**src/rtl/mc_control_unit.sv**
```systemverilog
// mc_control_unit: multicycle control FSM for a 32-bit RISC-V datapath.
// Define CTRL_PERF_CNT_EN to build the cycle/instret performance counters.
module mc_control_unit #(
    parameter int unsigned WAIT_LIMIT = 16
) (
    input  logic        clk,
    input  logic        rst,
    input  logic [6:0]  opcode,
    input  logic [2:0]  funct3,
    input  logic        funct7b5,
    input  logic        alu_zero,
    input  logic        mem_ready,
    output logic        PC_write,
    output logic        address_src,
    output logic        IR_write,
    output logic        reg_write,
    output logic        mem_req,
    output logic        mem_write,
    output logic [1:0]  result_src,
    output logic [1:0]  alu_src_A,
    output logic [1:0]  alu_src_B,
    output logic [1:0]  imm_src,
    output logic [2:0]  alu_control,
    output logic        trap,
    output logic [31:0] cycle_cnt,
    output logic [31:0] instret_cnt
);

    localparam logic [6:0] OP_LW  = 7'b0000011;
    localparam logic [6:0] OP_SW  = 7'b0100011;
    localparam logic [6:0] OP_R   = 7'b0110011;
    localparam logic [6:0] OP_I   = 7'b0010011;
    localparam logic [6:0] OP_BR  = 7'b1100011;
    localparam logic [6:0] OP_JAL = 7'b1101111;

    localparam logic [2:0] ALU_ADD = 3'b000;
    localparam logic [2:0] ALU_SUB = 3'b001;
    localparam logic [2:0] ALU_AND = 3'b010;
    localparam logic [2:0] ALU_OR  = 3'b011;
    localparam logic [2:0] ALU_SLT = 3'b101;

    localparam logic [7:0] WLIM = 8'(WAIT_LIMIT);

    typedef enum logic [3:0] {
        S_FETCH     = 4'd0,
        S_DECODE    = 4'd1,
        S_MEMADR    = 4'd2,
        S_MEMREAD   = 4'd3,
        S_MEMWRITE  = 4'd4,
        S_MEMWB     = 4'd5,
        S_EXECUTE_R = 4'd6,
        S_EXECUTE_I = 4'd7,
        S_ALUWB     = 4'd8,
        S_BRANCH    = 4'd9,
        S_JAL       = 4'd10,
        S_FAULT     = 4'd11
    } state_t;

    state_t     state_q, state_d;
    logic [7:0] wait_q, wait_d;
    logic       in_wait;
    logic       wait_hit;

    // raw enables before reset gating
    logic pc_we, ir_we, rf_we, req, wr;

    function automatic logic alu_f3_legal(input logic [2:0] f3);
        return (f3 == 3'b000) || (f3 == 3'b010) ||
               (f3 == 3'b110) || (f3 == 3'b111);
    endfunction

    function automatic logic [2:0] alu_dec(input logic [2:0] f3,
                                           input logic       sub);
        logic [2:0] op;
        case (f3)
            3'b000:  op = sub ? ALU_SUB : ALU_ADD;
            3'b010:  op = ALU_SLT;
            3'b110:  op = ALU_OR;
            3'b111:  op = ALU_AND;
            default: op = ALU_ADD;
        endcase
        return op;
    endfunction

    assign in_wait = (state_q == S_FETCH) ||
                     (state_q == S_MEMREAD) ||
                     (state_q == S_MEMWRITE);

    // limit reached on the wait cycle that would bring the count to WLIM;
    // a mem_ready in that same cycle still completes the access
    assign wait_hit = (WLIM != 8'd0) && !mem_ready &&
                      ((wait_q + 8'd1) == WLIM);

    // next-state selection
    always_comb begin
        state_d = state_q;
        unique case (state_q)
            S_FETCH: begin
                if (mem_ready)     state_d = S_DECODE;
                else if (wait_hit) state_d = S_FAULT;
            end
            S_DECODE: begin
                case (opcode)
                    OP_LW, OP_SW: state_d = S_MEMADR;
                    OP_R: state_d = alu_f3_legal(funct3) ?
                                    S_EXECUTE_R : S_FAULT;
                    OP_I: state_d = alu_f3_legal(funct3) ?
                                    S_EXECUTE_I : S_FAULT;
                    OP_BR: state_d = (funct3[2:1] == 2'b00) ?
                                     S_BRANCH : S_FAULT;
                    OP_JAL:  state_d = S_JAL;
                    default: state_d = S_FAULT;
                endcase
            end
            S_MEMADR: begin
                state_d = (opcode == OP_SW) ? S_MEMWRITE : S_MEMREAD;
            end
            S_MEMREAD: begin
                if (mem_ready)     state_d = S_MEMWB;
                else if (wait_hit) state_d = S_FAULT;
            end
            S_MEMWRITE: begin
                if (mem_ready)     state_d = S_FETCH;
                else if (wait_hit) state_d = S_FAULT;
            end
            S_MEMWB:     state_d = S_FETCH;
            S_EXECUTE_R: state_d = S_ALUWB;
            S_EXECUTE_I: state_d = S_ALUWB;
            S_ALUWB:     state_d = S_FETCH;
            S_BRANCH:    state_d = S_FETCH;
            S_JAL:       state_d = S_ALUWB;
            S_FAULT:     state_d = S_FAULT;
            default:     state_d = S_FAULT;
        endcase
    end

    // wait counter restarts on every state change, counts stalled cycles
    always_comb begin
        wait_d = wait_q;
        if (state_d != state_q) begin
            wait_d = 8'd0;
        end else if (in_wait && !mem_ready && (wait_q != 8'hFF)) begin
            wait_d = wait_q + 8'd1;
        end
    end

    // state and wait counter registers
    always_ff @(posedge clk or negedge rst) begin
        if (!rst) begin
            state_q <= S_FETCH;
            wait_q  <= 8'd0;
        end else begin
            state_q <= state_d;
            wait_q  <= wait_d;
        end
    end

    // Moore datapath controls, plus the few input-dependent exceptions
    always_comb begin
        pc_we       = 1'b0;
        ir_we       = 1'b0;
        rf_we       = 1'b0;
        req         = 1'b0;
        wr          = 1'b0;
        address_src = 1'b0;
        result_src  = 2'd0;
        alu_src_A   = 2'd0;
        alu_src_B   = 2'd0;
        alu_control = ALU_ADD;
        trap        = 1'b0;
        unique case (state_q)
            S_FETCH: begin
                req       = 1'b1;
                ir_we     = mem_ready;
                alu_src_B = 2'd2;
            end
            S_DECODE: begin
                pc_we     = 1'b1;
                alu_src_A = 2'd1;
                alu_src_B = 2'd1;
            end
            S_MEMADR: begin
                alu_src_A = 2'd2;
                alu_src_B = 2'd1;
            end
            S_MEMREAD: begin
                alu_src_A   = 2'd2;
                alu_src_B   = 2'd1;
                req         = 1'b1;
                address_src = 1'b1;
            end
            S_MEMWRITE: begin
                alu_src_A   = 2'd2;
                alu_src_B   = 2'd1;
                req         = 1'b1;
                wr          = 1'b1;
                address_src = 1'b1;
            end
            S_MEMWB: begin
                result_src = 2'd1;
                rf_we      = 1'b1;
            end
            S_EXECUTE_R: begin
                alu_src_A   = 2'd2;
                alu_src_B   = 2'd0;
                alu_control = alu_dec(funct3, funct7b5);
            end
            S_EXECUTE_I: begin
                alu_src_A   = 2'd2;
                alu_src_B   = 2'd1;
                alu_control = alu_dec(funct3, 1'b0);
            end
            S_ALUWB: begin
                rf_we = 1'b1;
            end
            S_BRANCH: begin
                alu_src_A   = 2'd2;
                alu_src_B   = 2'd0;
                alu_control = ALU_SUB;
                pc_we       = alu_zero ^ funct3[0];
            end
            S_JAL: begin
                pc_we     = 1'b1;
                alu_src_A = 2'd1;
                alu_src_B = 2'd2;
            end
            S_FAULT: begin
                trap = 1'b1;
            end
            default: begin
                trap = 1'b1;
            end
        endcase
    end

    // immediate format follows the latched opcode in every state
    always_comb begin
        case (opcode)
            OP_SW:   imm_src = 2'd1;
            OP_BR:   imm_src = 2'd2;
            OP_JAL:  imm_src = 2'd3;
            default: imm_src = 2'd0;
        endcase
    end

    // reset kills every enable at once so no strobe crosses the reset edge
    assign PC_write  = pc_we & rst;
    assign IR_write  = ir_we & rst;
    assign reg_write = rf_we & rst;
    assign mem_req   = req & rst;
    assign mem_write = wr & rst;

`ifdef CTRL_PERF_CNT_EN
    logic [31:0] cycle_q, cycle_d;
    logic [31:0] instret_q, instret_d;

    // cycles outside FAULT and completed instructions
    always_comb begin
        cycle_d   = cycle_q;
        instret_d = instret_q;
        if (state_q != S_FAULT) begin
            cycle_d = cycle_q + 32'd1;
        end
        if ((state_d == S_FETCH) && (state_q != S_FETCH)) begin
            instret_d = instret_q + 32'd1;
        end
    end

    // performance counter registers
    always_ff @(posedge clk or negedge rst) begin
        if (!rst) begin
            cycle_q   <= 32'd0;
            instret_q <= 32'd0;
        end else begin
            cycle_q   <= cycle_d;
            instret_q <= instret_d;
        end
    end

    assign cycle_cnt   = cycle_q;
    assign instret_cnt = instret_q;
`else
    assign cycle_cnt   = 32'd0;
    assign instret_cnt = 32'd0;
`endif

endmodule

```
**config.mk**
```make
export PLATFORM = asap7
export DESIGN_NAME = mc_control_unit
export DESIGN_NICKNAME = d
export VERILOG_FILES = /design/src/rtl/mc_control_unit.sv
export SDC_FILE = /design/constraint.sdc
export NUM_CORES = 1
export LEC_CHECK = 0
export BUFFER_PORTS_ARGS = -buffer_cell BUFx2_ASAP7_75t_R
export CELL_PAD_IN_SITES_DETAIL_PLACEMENT = 1
export CELL_PAD_IN_SITES_GLOBAL_PLACEMENT = 2
export CORE_MARGIN = 2
export CORE_UTILIZATION = 26
export CORNER = BC
export DETAILED_ROUTE_END_ITERATION = 8
export PLACE_DENSITY = 0.94
export SETUP_SLACK_MARGIN = 10.0
export SLEW_MARGIN = 20
export SYNTH_ARGS = -nofsm -noshare
export SYNTH_HDL_FRONTEND = slang
export SYNTH_SLANG_ARGS = --single-unit
```
**constraint.sdc**
```tcl
# times in ps, capacitances in fF
create_clock -name clk -period 340 [get_ports clk]
set_clock_uncertainty 10 [all_clocks]
set_input_delay 68 -clock clk [delete_from_list [all_inputs] [get_ports clk]]
set_output_delay 68 -clock clk [all_outputs]
set_load 1 [all_outputs]
```
* Word level (Yosys, flattened, before mapping)
Cells that the tools add are included.
** Word-level totals
- Register bits after elaboration :: 12
- Output and inout bits :: 82
- Word-level logic and storage cells :: 82
** Cells by class
- $add $sub $neg :: 1
- Equal/unequal tests :: 22
- Multiplexer cells :: 27
- Bitwise logic cells :: 6
- Reductions and logical operators :: 24
** Operators with widths (number)
- 4-bit one-hot mux with 7 select lines :: 1
- 4-bit 2-to-1 mux :: 6
- 4-bit one-hot mux with 5 select lines :: 1
- 3-bit one-hot mux with 3 select lines :: 2
- 4-bit by 3-bit == test with 1-bit output (second input constant) :: 4
- 8-bit 2-to-1 mux :: 2
- 7-bit by 6-bit == test with 1-bit output (second input constant) :: 2
- 7-bit == test (second input constant) :: 2
- 4-bit == test (second input constant) :: 3
- 3-bit one-hot mux with 4 select lines :: 1
- 11-bit OR reduction :: 1
- 2-bit OR reduction :: 5
- 3-bit OR reduction :: 3
- 8-bit by 1-bit adder with 8-bit output (second input constant) :: 1
- 4-bit by 2-bit == test with 1-bit output (second input constant) :: 2
- 8-bit by 5-bit == test with 1-bit output (second input constant) :: 1
- 1-bit 2-to-1 mux :: 8
- 8-bit inequality test (second input constant) :: 1
- 2-bit one-hot mux with 2 select lines :: 2
- 7-bit by 2-bit == test with 1-bit output (second input constant) :: 1
- 7-bit by 5-bit == test with 1-bit output (second input constant) :: 1
- 3-bit == test (second input constant) :: 2
- 2-bit one-hot mux with 3 select lines :: 1
- 6-bit OR reduction :: 1
- 16 further kinds :: 26

* Longest topological paths before layout
Gate-level depths: netlist of the first run.
- Word-level depth :: 9
- Depth in mapped cells :: 8
- Depth with buffers taken out :: 7

* Worst setup path before layout of the first run
Ideal clock, no wire load.
- Path kind :: input-to-reg
- Start point :: input port opcode[2]
- End point :: register wait_q[1]
- Library setup time :: 15.0 ps
- Arrival :: 240.3 ps
- Data required time :: 315.0 ps
- Slack :: 74.7 ps
- Cell stages on the path :: 7
- Buffers on the path :: 0
- Path through :: OR2x2 > OR5x1 > AO21x1 > AO21x2 > AO21x2 > AOI221x1 > AND4x2
** On the way
- Cells in the longest elaborated chain, start to end :: 6
- Elaborated cells on any way between the ends :: 13
- Those cells by class :: 7 x eq/ne; 4 x mux; 2 x reduce/logical
** Ends and longest elaborated chain
- start: declaration :: RTL line 8 : input logic [6:0] opcode,
- 7-bit by 6-bit == test with 1-bit output / 7-bit by 2-bit == test with 1-bit output (equally long branches) :: RTL line 103, 116
- 2-bit OR reduction :: RTL line 103 : case (opcode)
- 4-bit one-hot mux with 5 select lines :: RTL line 103
- 4-bit one-hot mux with 7 select lines (*) :: RTL line 97 : unique case (state_q)
- named net state_d[1] :: RTL line 59 : state_t state_q, state_d;
- 4-bit inequality test (*) :: RTL line 140 : if (state_d != state_q) begin
- 8-bit 2-to-1 mux / 2-bit nonzero test (equally long branches)
- end signal: assignment :: RTL line 154 : wait_q <= wait_d;
- end: declaration :: RTL line 60 : logic [7:0] wait_q, wait_d;
Mark *: on every way through the listed nets, which the timed path passes. The rest lies on a longest branch.
A chain may end at the register's enable or synchronous reset.

* Worst setup path in the final report of the first run
- Start point :: register state_q[1]
- End point :: output port alu_control[0]
** On the way
- Cells in the longest elaborated chain, start to end :: 2
- Elaborated cells on any way between the ends :: 4
- Those cells by class :: 3 x eq/ne; 1 x mux
** Ends and longest elaborated chain
- start: declaration :: RTL line 59
- start signal: assignment :: RTL line 153 : state_q <= state_d;
- 4-bit == test / 4-bit by 3-bit == test with 1-bit output (equally long branches) :: RTL line 171 : unique case (state_q)
- 3-bit one-hot mux with 3 select lines (*) :: RTL line 171
- end: declaration :: RTL line 23 : output logic [2:0] alu_control,
Every way passes the cells marked *; elsewhere a longest branch is shown, timed or not.

==> results of run 1 <==
-- critical path, stage by stage (launching register included) --
cell and delay [ps]:
DFFASRHQNx1 60, INVx1 31, AND3x1 33, OA211x2 23
OR2x2 14, BUFx2 13
-- final timing paths --
check | endpoint | slack, ps | cells after the start
hold reg to reg | wait_q[7] | 46 | 2
min in group clk | wait_q[7] | 46 | 2
setup / recovery | alu_control[0] | 57 | 5
hold / removal | state_q[0] | 32 | 1
max in group asynchronous | wait_q[7] | 275 | 1
setup reg to reg | wait_q[1] | 63 | 8
-- report_power, final --
part	internal (mW)	switching, mW	leakage, nW	total [mW]
Clock	0.0250	0.0176	0.283	0.0426
Combinational	0.165	0.168	11.6	0.334
Sequential	0.0509	0.0162	1.24	0.0671
Total	0.241	0.202	13.1	0.443
-- cell usage after synthesis --
master / n
AOI21x1: 2
XOR2x2: 2
AND4x1: 3
TIELOx1: 1
XNOR2x2: 4
DFFASRHQNx1: 12
AND4x2: 3
BUFx2: 67
OR3x1: 5
OR4x2: 1
AO21x2: 2
OR3x2: 3
INVx2: 2
AND2x2: 6
TIEHIx1: 1
OAI21x1: 4
BUFx6f: 2
BUFx8: 2
AND2x6: 1
OA21x2: 10
AO21x1: 6
OR2x2: 4
AND3x2: 7
AND3x1: 18
OR5x1: 3
NAND2x1: 9
OA211x2: 8
OA31x2: 1
OA22x2: 1
OR4x1: 3
AND5x1: 1
AOI221x1: 1
NOR3x1: 1
INVx1: 15
NOR2x1: 3
MAJx2: 1
OR3x4: 1
-- state kept, by name, indices dropped and copies added (netlist names) --
| register | flops |
|---|---|
| wait_q | 8 |
| state_q | 4 |
-- metal layers --
layer	up-vias	share of wire, %
M6	0	0
M7	-	0
M4	51	12
M3	136	43
M1	681	-
M2	874	39
M5	0	6.2
-- layout make-up --
class / count / area [um2] / share of cell area, %
Tie cell: 77 / 3.37 / 13.1
Inverter: 17 / 0.773 / 3.01
Sequential cell: 12 / 4.55 / 17.7
Tap cell: 68 / 1.98 / 7.72
Clock buffer: 4 / 0.394 / 1.53
Timing Repair Buffer: 35 / 2.61 / 10.2
Multi-Input combinational cell: 114 / 12.0 / 46.8
-- cells by family (layout without fill, tap and decap cells) --
group	count (synthesis)	after routing
xor+xnor	6	6
other cells	2	77
fa+ha+maj	1	1
compound gates	35	35
simple gates	72	72
flops	12	12
buf+inv	88	56
==> qor.yml, run 1 <==
die_x_um: 13.4
placed_cell_area_um2: 25.3
slew_viol_final: 0
worstSetupEndpointType: "output port"
clock_latency_ps: 30
yosysSeqAreaShare_pct: 19.8
yosysTopAreaCell: "BUFx2"
grt_usage_pct: 3.68
cts_post_setup_buffers_inserted: 0
io_pins: 97
hold_class: "in -> async"
synth.area.top_cells: "BUFx2 21%, DFFASRHQNx1 20%, AND3x1 6.9%"
fin_hold_ws_ps: 32.2
placed_cells: 323
cts_hold_buffers: 0
relSlewSlack_pct: 78.1
cts-htree-levels: 1
drc: 0
grtUsagem4_pct: 2.23
finalCriticalPeriod_ps: 283
p_total_mw: 0.443
yosys_warnings: 1
drt-wirelength-per-cell_um: 1.77
fin_ws_ps: 57.3
m2_length_um: 223
startpoint_type: "flop"
initial_core_util_pct: 26.8
grt_pass1_wl_um: 868
maxCapViolCount: 0
powerDensity_nw_per_um2: 17300
worstSetupPathType: "reg -> out"
stdcell_count: 327
synthSimpleGateAreaFrac_pct: 30.4
routed_via_density: 5.33
cp.required_ps: 262
synth_comb_area_leader: "simple AND/OR/NAND/NOR gates"
layout_commonest_cell: "TIELOx1"
die_height_um: 13.4
reg2reg_from: "state_q[1]"
max-clock-path-buffers: 2
synth_compound_area_share_pct: 17.2
finalSetupTns_ps: 0
finalSetupViolations: 0
first_pass_iters: 2
port_buffers: 31
p_leak_nw: 13.1
area_growth_pct: 11.9
grt.busiest_layer: "M2"
overflow: 0
syn_inst: 216
grt_max_degree: 19
cts_sinks: 12
grt_pass1_vias: 1635
synth.distinct_cells: 37
rsz0062_at_grt: "false"
crit_fanout: 8
cts_buffers: 3
final_cell_mix: "65 x TIELOx1, 34 x BUFx2, 18 x AND3x1"
grt_util_m2_pct: 7.92
synthXorXnorAreaFrac_pct: 4.19
clk_pin_slew_ps: 17
hold_violations: 0
die_area_um2: 179
final_area_um2: 25.7
worstPathArrival_ps: 205
m3_usage_pct: 6.69
antenna_left: 0
wl_m4_um: 67
fin_nets: 275
m3_length_um: 251
min_period_over_period_pct: 83.2
netlist_area_um2: 22.9
fin_util_pct: 30.0
vdd_ir_drop_max_mv: 3.91
ys_ff_latch: 12
max_slew.worst_pin.slew_ps: 70.0
status: "finished clean"
dp_hpwl_um: 506
timing.fmax_mhz: 3540
core-area_um2: 85.8
yosysTopAreaCellShare_pct: 21.3
place_congestion: 0.553
dp_slack_ps: 45.9
final_layout_size_suffix_gt1_share_pct: 37.1
clock-root-buffer: "BUFx2"
synth_fa_ha_area_share_pct: 0.572
startpoint: "state_q[1]"
via_count: 1742
fill_cells: 557
cts_resized: 0
routed_wl_um: 578
num_rows: 34
drt_iter0_drc: 29
synth.avg_cell_area_um2: 0.106
cts_tree: "done"
num_antenna_cells: 0
Note: power is estimated with default switching activity, not from simulation.
==> run 2: changes to the inputs <==
clock period = 270 ps   (was 340 ps; I/O delays follow)
==> qor.yml, run 2 (synthesized netlist as in run 1, its figures left out) <==
grt_pass1_vias: 1767
worstSetupEndpointType: "output port"
fin_hold_ws_ps: 19.6
hold_class: "in -> async"
first_pass_iters: 2
final_layout_size_suffix_gt1_share_pct: 40.6
routed_via_density: 5.23
final_cell_mix: "65 x TIELOx1, 34 x BUFx2, 17 x AND3x1"
slew_viol_final: 0
grt_pass1_wl_um: 930
p_total_mw: 0.591
core-area_um2: 85.8
area_growth_pct: 17.5
power.internal_mw: 0.328
largest_reg_flops: 8
rsz0062_at_grt: "false"
finalSetupViolations: 0
fin_nets: 288
cts_tree: "done"
sw_frac_of_total_pct: 44.6
grt_max_degree: 19
die_height_um: 13.4
fill_cells: 582
fin_util_pct: 31.5
clock_latency_ps: 30
via_count: 1772
cp.required_ps: 206
cts-htree-levels: 1
initial_core_util_pct: 26.8
finalSetupTns_ps: 0
cts_post_setup_buffers_inserted: 0
crit_fanout: 7
powerDensity_nw_per_um2: 21900
clk_pin_slew_ps: 14
crit_family: "flip-flops"
dp_hpwl_um: 540
relSlewSlack_pct: 83.4
num_antenna_cells: 0
cts_buffers: 3
p_switching_mw: 0.264
worstPathArrival_ps: 187
routed_wl_um: 603
worstSetupPathType: "reg -> out"
place_congestion: 0.546
clock-root-buffer: "BUFx2"
finalCriticalPeriod_ps: 251
grt_usage_pct: 3.97
drt-wirelength-per-cell_um: 1.78
overflow: 0
status: "finished clean"
combPwrFrac_pct: 80.4
die_area_um2: 179
io_pins: 97
die_x_um: 13.4
r2r_setup_slack_ps: 21
port_buffers: 31
p_leak_nw: 14.6
num_rows: 34
min_period_over_period_pct: 92.9
slowest_stage: "DFFASRHQNx1"
antenna_left: 0
cpPeakStageDelay_ps: 49
top_regs: "wait_q: 8 flops, state_q: 4 flops"
clkPwrFrac_pct: 6.0
max-clock-path-buffers: 2
hold_violations: 0
cp_num_buf_inv: 3
critical_path.cell_chain: "BUFx6f, INVx2, AND3x2, OA211x2, OR2x2, BUFx2"
cts_sinks: 12
max_slew.worst_pin.slew_ps: 53.1
vdd_ir_drop_max_mv: 6.15
drc: 0
timing.fmax_mhz: 3990
drt_iter0_drc: 28
layout_commonest_cell: "TIELOx1"
seqPwrFrac_pct: 13.6
startpoint_type: "flop"
maxCapViolCount: 0
regMostFlops: "wait_q"
run 2: cell count changes in the layout (fill, tap and decap cells not counted), sizes merged:
cell | before | now
BUF | 39 | 51
run 2: worst paths after layout:
| kind | from | to | depth (start not counted) |
|---|---|---|---|
| hold / removal | rst | state_q[1] | 1 |
| max in group asynchronous | rst | wait_q[3] | 1 |
| hold reg to reg | wait_q[7] | wait_q[7] | 2 |
| min in group clk | wait_q[7] | wait_q[7] | 2 |
| setup / recovery | state_q[1] | alu_control[0] | 6 |
| setup reg to reg | state_q[1] | wait_q[1] | 8 |
run 2: cell type report:
cell class / instances / area (um2) / share of cell area, %
Tie cell: 77 / 3.37 / 12.5
Multi-Input combinational cell: 114 / 12.0 / 44.6
Clock buffer: 3 / 0.219 / 0.811
Inverter: 17 / 0.787 / 2.92
Sequential cell: 12 / 4.55 / 16.9
Timing Repair Buffer: 48 / 4.04 / 15.0
Tap cell: 68 / 1.98 / 7.35
run 2: what timing repair did:
action                                  4_1_cts  5_1_grt
resized for setup                             2        0
hold buffers                                  0        0
endpoints found under the setup margin        1        0
run 2: per-stage QoR:
step	cells	worst slack, ps	cell area, um2
floorplan	291	18.7	26.2
global placement	336	7.02	26.7
detailed placement	336	3.96	26.7
CTS	339	18.0	27.0
global route	339	12.2	27.0
finish	339	19.2	27.0
run 2: power groups by stage:
stage / clock network (mW) / registers (mW) / logic, mW
after global routing: 0.0391 / 0.0817 / 0.501
final: 0.0355 / 0.0803 / 0.476
after global placement: 0 / 0.0813 / 0.473
after detailed placement: 0 / 0.0819 / 0.476
after floorplan: 0 / 0.0793 / 0.387
after CTS: 0.0362 / 0.0806 / 0.479
run 2: per-layer routing:
| layer | vias to the layer above | GRT usage, % | wire, um |
|---|---|---|---|
| M2 | 872 | 8.00 | 216 |
| M1 | 706 | - | - |
| M5 | 0 | 1.29 | 33 |
| M7 | - | 0 | 0 |
| M3 | 143 | 7.66 | 279 |
| M4 | 51 | 2.43 | 74 |
| M6 | 0 | 0 | 0 |
==> run 3: changes to the inputs <==
CELL_PAD_IN_SITES_DETAIL_PLACEMENT = 0   (was 1)
==> qor.yml, run 3 (synthesized netlist as in run 1, its figures left out) <==
drc: 0
maxCapViolCount: 0
largest_reg_flops: 8
cts_sinks: 12
m2_length_um: 212
via_count: 1802
clock_latency_ps: 30
die_x_um: 13.4
cts_buffers: 3
clk_pin_slew_ps: 14
finalSetupViolations: 0
finalSetupTns_ps: 0
port_buffers: 31
grt_usage_pct: 3.69
timing.fmax_mhz: 3980
highest_layer: "M5"
vdd_ir_drop_max_mv: 5.97
cpPeakStageDelay_ps: 46
min_period_over_period_pct: 93.1
cts-htree-levels: 1
first_pass_iters: 2
wl_m4_um: 67
startpoint_type: "flop"
cts_hold_buffers: 0
relSlewSlack_pct: 83.2
worstPathArrival_ps: 258
routed_wl_um: 567
hold_violations: 0
fin_nets: 289
placed_cell_area_um2: 26.7
regMostFlops: "wait_q"
num_antenna_cells: 0
num_rows: 34
initial_core_util_pct: 26.8
drt_iter0_drc: 26
powerDensity_nw_per_um2: 22100
antenna_left: 0
max_slew.worst_pin.slew_ps: 53.9
die_area_um2: 179
fin_util_pct: 31.7
final_layout_size_suffix_gt1_share_pct: 40.8
grt_pass1_vias: 1665
crit_family: "simple AND/OR/NAND/NOR gates"
drt-wirelength-per-cell_um: 1.67
hold_class: "in -> async"
critical_path.cell_chain: "BUFx3, BUFx6f, AND2x2, AO21x1, AND3x2, AND3x1, OA22x2, AND3x4, AND4x2"
rsz0062_at_grt: "false"
cp_num_buf_inv: 2
max-clock-path-buffers: 2
m3_length_um: 250
grt_pass1_wl_um: 866
io_pins: 97
area_growth_pct: 18.4
cts_tree: "done"
layout_commonest_cell: "TIELOx1"
finalCriticalPeriod_ps: 251
place_congestion: 0.546
core-area_um2: 85.8
routed_via_density: 5.30
clock-root-buffer: "BUFx2"
overflow: 0
final_area_um2: 27.2
die_height_um: 13.4
p_leak_nw: 14.7
crit_fanout: 8
slew_viol_final: 0
dp_hpwl_um: 506
fin_hold_ws_ps: 19.5
worstSetupPathType: "reg -> reg"
grt_max_degree: 19
final_cell_mix: "65 x TIELOx1, 34 x BUFx2, 17 x AND3x1"
worstSetupEndpointType: "flop"
cp.required_ps: 277
status: "finished clean"
top_regs: "wait_q: 8 flops, state_q: 4 flops"
slowest_stage: "DFFASRHQNx1"
## run 3: cell count changes in the layout (fill, tap and decap cells not counted)
cell    change
AND3x2      -1
AND3x4      +1
BUFx3       +1
## run 3: path summary, 6_finish.rpt
kind	end	startpoint	slack (ps)	cells past startpoint
setup / recovery	wait_q[1]	state_q[1]	19	9
hold / removal	state_q[3]	rst	20	1
setup reg to reg	wait_q[1]	state_q[1]	19	9
hold reg to reg	wait_q[7]	wait_q[7]	45	2
max in group asynchronous	wait_q[6]	rst	219	1
min in group clk	wait_q[7]	wait_q[7]	45	2
## run 3: stage by stage
stage	power, mW	std cells	worst slack [ps]
4_1_cts	0.595	340	10.0
3_5_place_dp	0.554	336	4.81
5_1_grt	0.631	340	12.6
6_report	0.599	340	18.5
3_3_place_gp	0.554	336	7.02
2_1_floorplan	0.466	291	18.7
## run 3: layout make-up
cell class	count	area [um2]
Fill cell	475	58.6
Multi-Input combinational cell	114	12.1
Sequential cell	12	4.55
Timing Repair Buffer	49	4.13
Tie cell	77	3.37
Tap cell	68	1.98
Inverter	17	0.787
Clock buffer	3	0.219
## run 3: per-layer routing
| metal | vias up | global-route usage (%) |
|---|---|---|
| M1 | 708 | - |
| M2 | 897 | 7.89 |
| M3 | 146 | 6.70 |
| M4 | 51 | 2.21 |
| M5 | 0 | 1.31 |
| M6 | 0 | 0 |
| M7 | - | 0 |
## run 3: repair_timing
item / 4_1_cts / 5_1_grt
gates resized for setup: 1 / 2
setup buffers: 1 / 0
setup endpoints to repair: 1 / 3
## run 3: where the power goes
part | leakage (nW) | switching, mW | internal (mW)
Clock | 0.130 | 0.0202 | 0.0150
Sequential | 1.24 | 0.0153 | 0.0642
Combinational | 13.3 | 0.227 | 0.258
Total | 14.7 | 0.262 | 0.337
